### config.mk
export PLATFORM = asap7
export DESIGN_NAME = tt_um_jleugeri_ttt_event_router
export DESIGN_NICKNAME = d
export VERILOG_FILES = /design/src/rtl/tt_um_jleugeri_ttt_event_router.sv
export SDC_FILE = /design/constraint.sdc
export NUM_CORES = 1
export LEC_CHECK = 0
export ABC_AREA = 1
export BUFFER_PORTS_ARGS = -buffer_cell BUFx2_ASAP7_75t_R
export CORE_ASPECT_RATIO = 1.75
export CORE_MARGIN = 1.2
export CORE_UTILIZATION = 46
export CORNER = WC
export CTS_BUF_LIST = BUFx2_ASAP7_75t_R BUFx4_ASAP7_75t_R BUFx8_ASAP7_75t_R
export DETAILED_ROUTE_END_ITERATION = 10
export GPL_ROUTABILITY_DRIVEN = 0
export PLACE_DENSITY = 0.69
export SYNTH_ARGS = -nofsm -noshare
export SYNTH_HDL_FRONTEND = slang
export SYNTH_SLANG_ARGS = --single-unit
### constraint.sdc
# times in ps, capacitances in fF
create_clock -name clock_fast -period 543 [get_ports clock_fast]
set_input_delay 0 -clock clock_fast [delete_from_list [all_inputs] [get_ports clock_fast]]
set_output_delay 0 -clock clock_fast [all_outputs]
set_load 5 [all_outputs]
### src/rtl/tt_um_jleugeri_ttt_event_router.sv
// Event router: buffers per-source start/end pulses and serializes them round-robin
// into signed good/bad token increments. Optional sticky overflow flag: TTT_ROUTER_OVERFLOW_EN.
module tt_um_jleugeri_ttt_event_router #(
  parameter int NUM_SOURCES     = 4,
  parameter int SRC_BITS        = $clog2(NUM_SOURCES),
  parameter int NEW_TOKENS_BITS = 4
) (
  input  logic                              clock_fast,
  input  logic                              reset,
  input  logic [NUM_SOURCES-1:0]            src_token_start,
  input  logic [NUM_SOURCES-1:0]            src_token_end,
  input  logic                              cfg_write,
  input  logic [SRC_BITS-1:0]               cfg_addr,
  input  logic signed [NEW_TOKENS_BITS-1:0] cfg_weight,
  input  logic                              cfg_is_bad,
  output logic signed [NEW_TOKENS_BITS-1:0] new_good_tokens,
  output logic signed [NEW_TOKENS_BITS-1:0] new_bad_tokens,
  output logic                              busy
`ifdef TTT_ROUTER_OVERFLOW_EN
  ,
  output logic                              overflow
`endif
);

  localparam logic signed [NEW_TOKENS_BITS-1:0] W_MIN = {1'b1, {(NEW_TOKENS_BITS-1){1'b0}}};
  localparam logic signed [NEW_TOKENS_BITS-1:0] W_MAX = {1'b0, {(NEW_TOKENS_BITS-1){1'b1}}};

  logic signed [NEW_TOKENS_BITS-1:0] weight_reg [NUM_SOURCES];
  logic [NUM_SOURCES-1:0]            is_bad_reg;
  logic [NUM_SOURCES-1:0]            pend_start_reg;
  logic [NUM_SOURCES-1:0]            pend_end_reg;
  logic [NUM_SOURCES-1:0]            clear_start;
  logic [NUM_SOURCES-1:0]            clear_end;
  logic [SRC_BITS-1:0]               rr_reg;
  logic [SRC_BITS-1:0]               rr_next;

  logic                              sel_valid;
  logic [SRC_BITS-1:0]               sel_src;
  logic                              sel_is_end;
  logic signed [NEW_TOKENS_BITS-1:0] sel_weight;
  logic signed [NEW_TOKENS_BITS-1:0] incr;
  logic signed [NEW_TOKENS_BITS-1:0] good_next;
  logic signed [NEW_TOKENS_BITS-1:0] bad_next;

  assign busy = |{pend_start_reg, pend_end_reg};

  // Scan registered pending bits from rr upward, first hit wins; start before end.
  always_comb begin
    int idx;
    int nxt;
    logic [SRC_BITS-1:0] cand;
    idx        = 0;
    nxt        = 0;
    cand       = '0;
    sel_valid  = 1'b0;
    sel_src    = '0;
    sel_is_end = 1'b0;
    for (int k = 0; k < NUM_SOURCES; k++) begin
      idx = int'(rr_reg) + k;
      if (idx >= NUM_SOURCES) idx = idx - NUM_SOURCES;
      cand = SRC_BITS'(idx);
      if (!sel_valid && (pend_start_reg[cand] || pend_end_reg[cand])) begin
        sel_valid  = 1'b1;
        sel_src    = cand;
        sel_is_end = !pend_start_reg[cand];
      end
    end
    nxt = int'(sel_src) + 1;
    if (nxt >= NUM_SOURCES) nxt = 0;
    rr_next = sel_valid ? SRC_BITS'(nxt) : rr_reg;
  end

  always_comb begin
    clear_start = '0;
    clear_end   = '0;
    if (sel_valid) begin
      if (sel_is_end) clear_end[sel_src]   = 1'b1;
      else            clear_start[sel_src] = 1'b1;
    end
  end

  // End events negate the weight; the most-negative weight saturates instead of wrapping.
  always_comb begin
    sel_weight = weight_reg[sel_src];
    incr       = sel_weight;
    if (sel_is_end) incr = (sel_weight == W_MIN) ? W_MAX : -sel_weight;
    good_next  = '0;
    bad_next   = '0;
    if (sel_valid) begin
      if (is_bad_reg[sel_src]) bad_next  = incr;
      else                     good_next = incr;
    end
  end

  genvar gi;
  generate
    for (gi = 0; gi < NUM_SOURCES; gi++) begin : g_src
      always_ff @(posedge clock_fast) begin
        if (reset) begin
          weight_reg[gi]     <= '0;
          is_bad_reg[gi]     <= 1'b0;
          pend_start_reg[gi] <= 1'b0;
          pend_end_reg[gi]   <= 1'b0;
        end else begin
          if (cfg_write && (cfg_addr == SRC_BITS'(gi))) begin
            weight_reg[gi] <= cfg_weight;
            is_bad_reg[gi] <= cfg_is_bad;
          end
          pend_start_reg[gi] <= (pend_start_reg[gi] & ~clear_start[gi]) | src_token_start[gi];
          pend_end_reg[gi]   <= (pend_end_reg[gi] & ~clear_end[gi]) | src_token_end[gi];
        end
      end
    end
  endgenerate

  always_ff @(posedge clock_fast) begin
    if (reset) begin
      rr_reg          <= '0;
      new_good_tokens <= '0;
      new_bad_tokens  <= '0;
    end else begin
      rr_reg          <= rr_next;
      new_good_tokens <= good_next;
      new_bad_tokens  <= bad_next;
    end
  end

`ifdef TTT_ROUTER_OVERFLOW_EN
  logic dup_event;
  assign dup_event = |((src_token_start & pend_start_reg & ~clear_start) |
                       (src_token_end   & pend_end_reg   & ~clear_end));

  always_ff @(posedge clock_fast) begin
    if (reset) overflow <= 1'b0;
    else if (dup_event) overflow <= 1'b1;
  end
`endif

endmodule

; ---- Word-level counts from Yosys, hierarchy flattened
; Memory sizes are Yosys's and may differ from the RTL's.
; Cells that the tools add are included.
[totals]
register_bits = 22
mem_bits_rw = 16
in_bits = 18
elab_cells = 154
mem_count = 1
[mem_list]
columns = memory, depth, word_bits, rd, rd_clocked_by_memory_dff, write_ports, line_no
row1 = weight_reg, 4, 4, 1, 0, 4, 28  ; logic signed [NEW_TOKENS_BITS-1:0] weight_reg [NUM_SOURCES];
[op_classes]
add_sub_neg = 9
magnitude_cmp = 11
eq_ne = 4
muxes = 61
n_bitwise = 30
n_reduce_logical = 23
[op_table]
columns = op, count
row1 = $mux 4, 10
row2 = $mux 1, 32
row3 = $bmux 1 s2, 9
row4 = $mux 2, 9
row5 = $lt 2x3->1 const B, 5
row6 = $ge 3x3->1 const B, 4
row7 = $or 1x1->1, 12
row8 = $not 1->1, 10
row9 = $and 1x1->1, 8
row10 = $logic_and 1x1->1, 8
row11 = $reduce_or 8->1, 1
row12 = $sub 2x1->2 const B, 4
row13 = $logic_not 1->1, 7
row14 = $add 2x1->3 const B, 2
row15 = $add 2x2->3 const B, 2
row16 = $reduce_or 3->1, 2
row17 = $eq 2x2->1 const B, 2
row18 = $eq 4x4->1 const B, 1
row19 = $logic_or 1x1->1, 4
row20 = $neg 4->4, 1
row21 = $ge 2x3->1 const B, 1
row22 = $demux 1 s2, 1
row23 = $eq 2x1->1 const B, 1
row24 = $ge 2x1->1 const B, 1
row25 = $logic_not 2->1, 1

; ---- Depth between registers and ports, before layout
; Gate-level depths: netlist of the first run.
[depth]
word_depth = 24
depth_mapped = 17

; ---- Least setup slack after synthesis of the first run
; No wires, ideal clock.
[synth_timing]
kind = register to register
startpoint = register rr_reg[0]
endpoint = register new_bad_tokens[2]
setup_ps = 30.0
t_arrival_ps = 585.3
required_ps = 513.0
setup_slack_ps = -72.2
stages_incl_launch_ff = 17
period_less_slack_ps = 615.2
cell_sequence = DFFHQNx1 -> INVx2 -> BUFx4f -> NOR2x1 -> OAI21x1 -> NAND2x1 -> NOR2x1 -> INVx2 -> AOI21x1 -> NOR2x1 -> NOR2x2 -> NOR2x1 -> OA21x2 -> NOR2x2 -> AND2x2 -> OAI21x1 -> AOI21x1
[synth_between]
elab_chain_cells = 19
elab_cells_between_ends = 67
classes_between = 8 x add/sub / 4 x order compare / 1 x eq/ne / 36 x mux / 2 x bitwise / 15 x reduce/logical / 1 x memory
[synth_lines]
columns = item, line_no
row1 = from (decl), 34  ; logic [SRC_BITS-1:0] rr_reg;
row2 = from (signal assigned), 122  ; rr_reg <= rr_next;
row3 = branches (longest 19 deep; another with $add 2x1->3), -
row4 = to (signal assigned), 124  ; new_bad_tokens <= bad_next;
row5 = to (decl), 17  ; output logic signed [NEW_TOKENS_BITS-1:0] new_bad_tokens,
; Parallel ways; which one is timed is not known. The select of a mux whose other input is x is not followed.
; A chain may end at the register's enable or synchronous reset.

; ---- Worst setup path after layout of the first run
[layout_timing]
startpoint = register rr_reg[0]
endpoint = register new_good_tokens[0]
[layout_between]
elab_chain_cells = 19
elab_cells_between_ends = 66
classes_between = 8 x add/sub / 4 x order compare / 1 x eq/ne / 36 x mux / 1 x bitwise / 15 x reduce/logical / 1 x memory
[layout_lines]
columns = item, line_no
row1 = branches (longest 19 deep; another with $add 2x1->3), -
row2 = to (signal assigned), 123  ; new_good_tokens <= good_next;
row3 = to (decl), 16  ; output logic signed [NEW_TOKENS_BITS-1:0] new_good_tokens,
; Parallel ways; which one is timed is not known. The select of a mux whose other input is x is not followed.

==> results of run 1 <==
-- power by group through the flow --
stage | Clock [uW] | Sequential (uW) | Combinational (uW)
CTS | 40.4 | 81.5 | 327
detailed placement | 0 | 83.7 | 308
global placement | 0 | 83.7 | 307
global route | 42.6 | 81.9 | 354
finish | 39.9 | 81.5 | 339
floorplan | 0 | 85.1 | 231
-- layer usage --
metal	vias up	track usage, %	wire (um)
M1	1227	-	-
M2	1498	11.5	234
M3	80	20.2	471
M4	28	1.49	24
M5	0	3.15	33
M6	0	0	0
M7	-	0	0
-- synthesized netlist by cell type --
| cell | instances |
|---|---|
| BUFx4f | 1 |
| OR3x1 | 5 |
| OAI21x1 | 22 |
| OA22x2 | 1 |
| NAND3x2 | 1 |
| NOR3x1 | 3 |
| AO22x1 | 20 |
| AND3x1 | 5 |
| XNOR2x2 | 1 |
| AND2x2 | 16 |
| NAND3x1 | 4 |
| AOI21x1 | 20 |
| DFFHQNx1 | 38 |
| NAND2x2 | 5 |
| INVx2 | 3 |
| XOR2x2 | 2 |
| NOR2x1 | 43 |
| OA21x2 | 15 |
| INVx1 | 42 |
| AOI22x1 | 1 |
| BUFx6f | 2 |
| NAND2x1 | 39 |
| OA211x2 | 1 |
| NOR2x2 | 6 |
| BUFx2 | 2 |
| AO21x1 | 4 |
| AND4x1 | 2 |
| BUFx12f | 1 |
-- logic make-up after synthesis --
kind of cell / count (synthesis)
AO/OA/AOI/OAI: 84
XOR/XNOR: 3
flip-flops: 38
buffers and inverters: 51
AND/OR/NAND/NOR: 129
-- path summary, 6_finish.rpt --
path	start	to	depth (start not counted)
worst max-delay path	rr_reg[0]	new_good_tokens[0]	14
worst min-delay path	src_token_end[1]	pend_end_reg[1]	4
worst max register to register	rr_reg[0]	new_good_tokens[0]	14
worst min register to register	is_bad_reg[2]	is_bad_reg[2]	2
-- metrics by stage --
stage	setup TNS, ps	util, %
global route	-1516	63.0
floorplan	-519	-
detailed placement	-1237	57.9
finish	-1128	63.0
global placement	-1180	57.9
CTS	-1045	62.4
-- what timing repair did --
item | in CTS | in global routing
hold buffers | 28 | 1
setup buffers | 4 | 6
cloned | 1 | 0
gates resized for setup | 7 | 6
endpoints found under the setup margin | 18 | 18
hold endpoints to repair | 28 | 1
pin swaps | 13 | 11
-- worst register-to-register path, stage delays in order, from the launching register on --
cell	delay, ps
DFFHQNx1	102
BUFx6f	42
XOR2x2	69
OAI21x1	26
NAND2x1	31
NOR2x1	29
AOI21x1	48
NOR2x2	51
NOR2x2	46
NOR2x1	26
OA21x2	43
NOR2x2	22
BUFx3	34
NAND3x2	22
AOI21x1	20
-- final cells by class --
class                      instances  area, sq um  share of cell area, %
sequential                        38         11.1                   22.6
inverter                          45         2.06                   4.20
timing repair buffer             117         9.23                   18.8
tap                               86         2.51                   5.12
clock inverter                     1       0.0583                  0.119
multi-input combinational        216         23.3                   47.6
clock buffer                       7        0.758                   1.55
==> impl_metrics.tcl, run 1 <==
set metrics [dict create \
    status "complete, but fails checks" \
    violations "negative setup slack" \
    timing.critical_path.slowest_cell_delay_ps 102 \
    arrival_ps 692 \
    ys_types 28 \
    pin_count 27 \
    syn_area_sq_um 36.9 \
    worst-path-max-fanout 8 \
    required_ps 600 \
    end_kind "flop" \
    grt_max_degree 16 \
    synth_comb_area_leader "simple AND/OR/NAND/NOR gates" \
    drtPass1Iterations 2 \
    drc_errors 0 \
    grt_usage_pct 7.63 \
    placed_cells 464 \
    stdcell_count 510 \
    syn_to_final_growth_pct 32.9 \
    diodes 0 \
    root_buffer "BUFx4" \
    cp-start-kind "flop" \
    slew-limit-headroom_pct 53.3 \
    grt_pass1_vias 2877 \
    ant_nets 0 \
    clk_latency_ps 81 \
    nFillCells 470 \
    clkSinkCount 38 \
    switching_share_pct 47.5 \
    finalWorstSetupSlack_ps -92.2 \
    p_switching_uw 218 \
    cts_made_buffers 5 \
    combPwrFrac_pct 73.6 \
    p_int_uw 241 \
    detailed_place_hpwl_um 637 \
    synthSimpleGateAreaFrac_pct 34.4 \
    io_buffers 26 \
    largest_reg_flops 16 \
    synth_cells 305 \
    hold_class "in2reg" \
    synth_top_cell_by_area "DFFHQNx1" \
    final_area_sq_um 49.0 \
    ys_seq_elements 38 \
    critPathKind "reg2reg" \
    power_uw 460 \
    path_clk_slew_ps 35 \
    pwr-share-seq_pct 17.7 \
    vias 2833 \
    worst_pin_slew_ps 149 \
    grt_pass1_wl_um 1260 \
    fin_hold_ws_ps 5.10 \
    hold_viol_final 0 \
    max-vdd-ir-drop_mv 2.35 \
    cts_tree "done" \
    dieHeight_um 14.2 \
    htree_levels 2 \
    r2r_setup_slack_ps -92 \
    p_leak_uw 0.565 \
    synth_top_area_share_pct 30.1 \
    cp_slowest_cell "DFFHQNx1" \
    synth_nets 323 \
    fmax_ghz 1.57 \
    crit_path_cell_trace "BUFx6f > XOR2x2 > OAI21x1 > NAND2x1 > NOR2x1 > AOI21x1 > NOR2x2 > NOR2x2 > NOR2x1 > OA21x2 > NOR2x2 > BUFx3 > NAND3x2 > AOI21x1" \
    report.final.slew_viol_count 0 \
    setup_viol 18 \
    synth.area.top_cells "DFFHQNx1 (30%), NOR2x1 (10%), NAND2x1 (9.3%)" \
    layout.nets 441 \
    ys_warn_count 1 \
    synth_compound_area_share_pct 26.6 \
    period_share_pct 117 \
    initial_core_util_pct 47.4 \
    via_per_inst 5.55 \
    cp_num_buf_inv 2 \
    syn_avg_cell_area_sq_um 0.121 \
    final_cell_mix "BUFx2 (90), INVx1 (40), NOR2x1 (39), DFFHQNx1 (38), NAND2x1 (37)" \
    max-cap-violations 0 \
    grt_overflow 0 \
    clock_path_buffers 2 \
    rsz0062_at_grt "yes" \
    dp_worst_setup_slack_ps -93.8 \
    wl_per_cell_um 1.50 \
    core_area_sq_um 77.7 \
    cpMostUsedCell "NOR2x2" \
    drive_gt1_share_pct 43.4 \
    placementRows 43 \
    clockPowerShare_pct 8.7 \
    ys_seq_area_share_pct 30.1 \
    skew_ps 6.00 \
    die_area_sq_um 131 \
    drtIter0Drc 14 \
    post_dp_cell_area_sq_um 45.0 \
    drt_wl_total_um 763 \
    critPathTopFamily "simple AND/OR/NAND/NOR gates" \
    synthXorXnorAreaFrac_pct 1.30 \
    period_needed_ps 635 \
    synth_fa_ha_area_share_pct 0 \
    die_x_um 9.17 \
    powerDensity_mw_per_mm2 9390 \
    final_common_cell "BUFx2" \
]
(Power assumes the default switching activity.)
==> run 2, diff against run 1 <==
--- a/config.mk
+++ b/config.mk
@@ -7,14 +7,16 @@
 export LEC_CHECK = 0
 export ABC_AREA = 1
 export BUFFER_PORTS_ARGS = -buffer_cell BUFx2_ASAP7_75t_R
+export CELL_PAD_IN_SITES_DETAIL_PLACEMENT = 2
+export CELL_PAD_IN_SITES_GLOBAL_PLACEMENT = 2
 export CORE_ASPECT_RATIO = 1.75
 export CORE_MARGIN = 1.2
-export CORE_UTILIZATION = 46
+export CORE_UTILIZATION = 36
 export CORNER = WC
 export CTS_BUF_LIST = BUFx2_ASAP7_75t_R BUFx4_ASAP7_75t_R BUFx8_ASAP7_75t_R
 export DETAILED_ROUTE_END_ITERATION = 10
 export GPL_ROUTABILITY_DRIVEN = 0
-export PLACE_DENSITY = 0.69
+export PLACE_DENSITY_LB_ADDON = 0.1
 export SYNTH_ARGS = -nofsm -noshare
 export SYNTH_HDL_FRONTEND = slang
 export SYNTH_SLANG_ARGS = --single-unit
==> run 2 against run 1 <==
- the flow still finishes with violations (negative setup slack)
- setup slack got worse by 5.2 ps
- clock power rose by 4%
- die area rose by 22%
- sequential power barely moved
- power fell by 1.7%
- combinational power fell by 3%
- critical path depth did not move
- clock skew fell by 1.3 ps
- via count rose by 1.1%
- non-clock buffer count did not move
- hold slack got worse by 0.65 ps
- critical path type unchanged
==> impl_metrics.tcl, run 2 (synthesis gave the netlist of run 1 again) <==
set metrics [dict create \
    status "complete, but fails checks" \
    violations "negative setup slack" \
    skew_ps 4.73 \
    cp_num_buf_inv 1 \
    drt_wl_total_um 924 \
    cts_made_buffers 5 \
    grt_overflow 0 \
    grt_pass1_vias 3039 \
    hold_viol_final 0 \
    clk_latency_ps 82 \
    core_area_sq_um 100 \
    post_dp_cell_area_sq_um 45.2 \
    cp_slowest_cell "DFFHQNx1" \
    drc_errors 0 \
    report.final.slew_viol_count 0 \
    cts_tree "done" \
    placed_cells 474 \
    rsz0062_at_grt "yes" \
    p_leak_uw 0.562 \
    final_area_sq_um 49.3 \
    largest_reg_flops 16 \
    critPathKind "reg2reg" \
    wl_m3_um 586 \
    max-vdd-ir-drop_mv 2.18 \
    drtPass1Iterations 4 \
    cp-start-kind "flop" \
    wl_per_cell_um 1.77 \
    htree_levels 2 \
    io_buffers 26 \
    r2r_setup_slack_ps -97 \
    period_share_pct 118 \
    drtIter0Drc 28 \
    syn_to_final_growth_pct 33.7 \
    crit_path_cell_trace "BUFx3 > XNOR2x2 > OAI21x1 > NAND2x2 > NAND2x2 > OAI21x1 > NOR2x2 > NOR2x2 > NOR2x1 > OA21x2 > NOR2x2 > AND2x2 > OAI21x1 > AOI21x1" \
    required_ps 604 \
    initial_core_util_pct 36.9 \
    root_buffer "BUFx4" \
    stdcell_count 522 \
    end_kind "flop" \
    worst_pin_slew_ps 172 \
    nFillCells 724 \
    powerDensity_mw_per_mm2 9170 \
    fin_tns_setup_ps -1397 \
    wl_m4_um 24 \
    clock_path_buffers 2 \
    drt-m2-wl_um 284 \
    pin_count 27 \
    drive_gt1_share_pct 43.6 \
    fmax_ghz 1.56 \
    worst-path-max-fanout 8 \
    grt_usage_pct 7.63 \
    final_cell_mix "BUFx2 (100), INVx1 (41), NOR2x1 (39), DFFHQNx1 (38), NAND2x1 (36)" \
    grt_max_degree 16 \
    grt_pass1_wl_um 1480 \
    arrival_ps 701 \
    die_area_sq_um 159 \
    slew-limit-headroom_pct 46.4 \
    placementRows 49 \
    dieHeight_um 15.8 \
    period_needed_ps 640 \
    finalWorstSetupSlack_ps -97.4 \
    layout.nets 441 \
    vias 2865 \
    path_clk_slew_ps 37 \
    final_common_cell "BUFx2" \
    max-cap-violations 0 \
    timing.critical_path.slowest_cell_delay_ps 104 \
    hold_class "in2reg" \
    via_per_inst 5.49 \
    detailed_place_hpwl_um 778 \
    diodes 0 \
    dp_worst_setup_slack_ps -110 \
    critPathTopFamily "simple AND/OR/NAND/NOR gates" \
    setup_viol 18 \
    ant_nets 0 \
    clkSinkCount 38 \
    die_x_um 10.1 \
]
run 2: changes by cell type in the layout (fill, tap and decap cells not counted), sizes merged:
| cell | delta |
|---|---|
| BUF | -1 |
| INV | +1 |
run 2: worst paths after layout:
check                      from                  to  depth (start not counted)
hold / removal    cfg_weight[3]    weight_reg[3][3]                          4
setup reg to reg      rr_reg[0]  new_good_tokens[2]                         14
hold reg to reg   is_bad_reg[2]       is_bad_reg[2]                          2
setup / recovery      rr_reg[0]  new_good_tokens[2]                         14
run 2: per-stage QoR:
| stage | hold slack (ps) | power (uW) | utilization (%) |
|---|---|---|---|
| 2_1_floorplan | 11.5 | 316 | - |
| 3_3_place_gp | 41.3 | 393 | 45.2 |
| 3_5_place_dp | 41.6 | 396 | 45.2 |
| 4_1_cts | 1.70 | 449 | 48.9 |
| 5_1_grt | 0.175 | 473 | 49.3 |
| 6_report | 4.46 | 452 | 49.3 |
run 2: layout make-up:
type / count / area [sq um] / share of cell area [%]
multi-input combinational: 216 / 23.5 / 47.7
sequential: 38 / 11.1 / 22.5
timing repair buffer: 117 / 9.01 / 18.3
tap: 98 / 2.86 / 5.80
inverter: 45 / 2.03 / 4.11
clock buffer: 6 / 0.685 / 1.39
clock inverter: 2 / 0.146 / 0.296
run 2: metal layers:
layer	track usage, %	share of wire [%]	up-vias
M1	-	-	1226
M2	12.1	31	1536
M5	2.01	3.1	0
M4	1.47	2.6	31
M3	20.3	63	72
M7	0	0	-
M6	0	0	0
run 2: worst min-delay path: stages:
cell and delay, ps:
BUFx2 23, BUFx2 26, BUFx2 30, AO22x1 31
run 2: power by group:
| group | total (uW) | internal (uW) | switching, uW |
|---|---|---|---|
| Combinational | 329 | 135 | 194 |
| Sequential | 81.6 | 76.5 | 4.96 |
| Clock | 41.4 | 19.0 | 22.4 |
| Total | 452 | 230 | 222 |
run 2: timing repair:
action	CTS	global route
hold endpoints to repair	28	0
setup buffers	7	4
setup endpoints to repair	18	18
pin swaps	8	2
resized for setup	5	0
gates cloned	0	0
hold buffers	29	0
==> run 3, diff against run 2 <==
--- a/config.mk
+++ b/config.mk
@@ -7,11 +7,11 @@
 export LEC_CHECK = 0
 export ABC_AREA = 1
 export BUFFER_PORTS_ARGS = -buffer_cell BUFx2_ASAP7_75t_R
-export CELL_PAD_IN_SITES_DETAIL_PLACEMENT = 2
-export CELL_PAD_IN_SITES_GLOBAL_PLACEMENT = 2
+export CELL_PAD_IN_SITES_DETAIL_PLACEMENT = 0
+export CELL_PAD_IN_SITES_GLOBAL_PLACEMENT = 1
 export CORE_ASPECT_RATIO = 1.75
 export CORE_MARGIN = 1.2
-export CORE_UTILIZATION = 36
+export CORE_UTILIZATION = 43
 export CORNER = WC
 export CTS_BUF_LIST = BUFx2_ASAP7_75t_R BUFx4_ASAP7_75t_R BUFx8_ASAP7_75t_R
 export DETAILED_ROUTE_END_ITERATION = 10
==> run 3 against run 2 <==
- the flow still finishes with violations (negative setup slack)
- sequential power hardly changed
- clock-buffer cell count rose by 1
- combinational power is essentially flat
- core utilization increased by 10 points
- power is 1.5% lower
- setup slack improved by 10 ps
- die area down 13%
- global-route usage fell by 0.092 points
- largest power group unchanged
==> impl_metrics.tcl, run 3 (synthesis gave the netlist of run 1 again) <==
set metrics [dict create \
    htree_levels 2 \
    slew-limit-headroom_pct 50.5 \
    cp_slowest_cell "DFFHQNx1" \
    timing.critical_path.slowest_cell_delay_ps 102 \
    placementRows 44 \
    arrival_ps 706 \
    grt_pass1_vias 2870 \
    largest_reg_flops 16 \
    crit_path_cell_trace "BUFx3 > XOR2x2 > OAI21x1 > NAND2x1 > NOR2x1 > AOI21x1 > NOR2x2 > NOR2x2 > NOR2x1 > AO21x1 > NAND2x1 > NAND2x1 > NAND2x2 > AOI21x1" \
    nFillCells 511 \
    clock_path_buffers 2 \
    path_clk_slew_ps 32 \
    period_share_pct 116 \
    pin_count 27 \
    drtIter0Drc 13 \
    cpMostUsedCell "NAND2x1" \
    r2r_setup_slack_ps -87 \
    die_area_sq_um 138 \
    via_per_inst 5.40 \
    clkSinkCount 38 \
    holdPathEnd "weight_reg[3][0]" \
    cts_made_buffers 5 \
    final_area_sq_um 48.7 \
    r2r_cells 14 \
    root_buffer "BUFx4" \
    required_ps 619 \
    final_core_util_pct 59.3 \
    worst_pin_slew_ps 158 \
    critPathTopFamily "simple AND/OR/NAND/NOR gates" \
    final_common_cell "BUFx2" \
    drive_gt1_share_pct 43.0 \
    p_leak_uw 0.553 \
    skew_ps 5.21 \
    critPathKind "reg2reg" \
    wl_per_cell_um 1.55 \
    ant_nets 0 \
    violations "negative setup slack" \
    die_x_um 9.40 \
    post_dp_cell_area_sq_um 45.3 \
    cp_num_buf_inv 1 \
    dieHeight_um 14.7 \
    initial_core_util_pct 44.9 \
    layout.nets 438 \
    grt_overflow 0 \
    grt_usage_pct 7.54 \
    final_cell_mix "BUFx2 (92), INVx1 (41), NOR2x1 (39), DFFHQNx1 (38), NAND2x1 (37)" \
    placed_cells 469 \
    io_buffers 26 \
    stdcell_count 509 \
    grt_max_degree 16 \
    period_needed_ps 630 \
    r2r_start "rr_reg[0]" \
    hold_viol_final 0 \
    cts_tree "done" \
    finalWorstSetupSlack_ps -86.9 \
    max-cap-violations 0 \
    end_kind "flop" \
    drc_errors 0 \
    grt_pass1_wl_um 1280 \
    max-vdd-ir-drop_mv 2.23 \
    setup_viol 17 \
    fmax_ghz 1.59 \
    core_area_sq_um 82.1 \
    holdPathStages 4 \
    report.final.slew_viol_count 0 \
    detailed_place_hpwl_um 687 \
    cp-start-kind "flop" \
    status "complete, but fails checks" \
    hold_class "in2reg" \
    r2r_end "new_bad_tokens[3]" \
    diodes 0 \
    powerDensity_mw_per_mm2 9150 \
    syn_to_final_growth_pct 32.1 \
    drtPass1Iterations 3 \
    rsz0062_at_grt "yes" \
    drt_wl_total_um 787 \
    worstHoldStart "cfg_weight[0]" \
    vias 2751 \
    worst-path-max-fanout 6 \
    clk_latency_ps 80 \
    fin_hold_ws_ps 5.44 \
    dp_worst_setup_slack_ps -99.4 \
]
run 3: cell count changes in the layout (fill, tap and decap cells not counted), sizes merged:
cell,before,now
INV,47,46
BUF,123,120
NOR2,49,50
run 3: layer usage:
layer	global-route usage (%)	wire, um	part of all wire (%)
M2	11.0	232	29
M3	20.0	499	63
M4	1.51	19	2.4
M5	3.11	35	4.4
M6	0	0	0
M7	0	0	0
run 3: through the flow:
| step | setup TNS, ps | total power (uW) |
|---|---|---|
| after global routing | -1577 | 464 |
| final | -1124 | 446 |
| after global placement | -1270 | 398 |
| after CTS | -1128 | 442 |
| after floorplan | -519 | 316 |
| after detailed placement | -1343 | 399 |
run 3: tightest hold or removal path: cells and delay by family:
kind | cells | cell delay [ps]
buffers and inverters | 3 | 78
AO/OA/AOI/OAI | 1 | 30
run 3: area by class of cell:
cell class,instances,area [sq um],share of cell area (%)
Clock buffer,7,0.656,1.35
Clock inverter,1,0.0729,0.150
Inverter,45,2.04,4.19
Multi-Input combinational cell,217,23.6,48.4
Sequential cell,38,11.1,22.8
Tap cell,88,2.57,5.27
Timing Repair Buffer,113,8.69,17.8
run 3: power by group:
part           total [uW]  internal [uW]  switching, uW
registers            81.7           76.7           4.92
logic                 327            134            193
clock network        36.7           16.4           20.3
total                 446            227            218
run 3: what timing repair did:
item                       CTS  global route
setup endpoints to repair   18            18
cloned                       1             0
pin swaps                   10             5
setup buffers                0             4
hold endpoints to repair    28             0
resized for setup            3             4
hold buffers                28             0
run 3: how the worst max path moves through the flow:
stage | endpoint | slack (ps) | startpoint | cells past startpoint
detailed placement | new_bad_tokens[2] | -99 | rr_reg[0] | 14
floorplan | new_bad_tokens[2] | -67 | rr_reg[1] | 14
finish | new_bad_tokens[3] | -87 | rr_reg[0] | 14
CTS | new_good_tokens[2] | -87 | rr_reg[0] | 14
global route | new_bad_tokens[3] | -115 | rr_reg[0] | 15
global placement | new_bad_tokens[2] | -93 | rr_reg[0] | 14
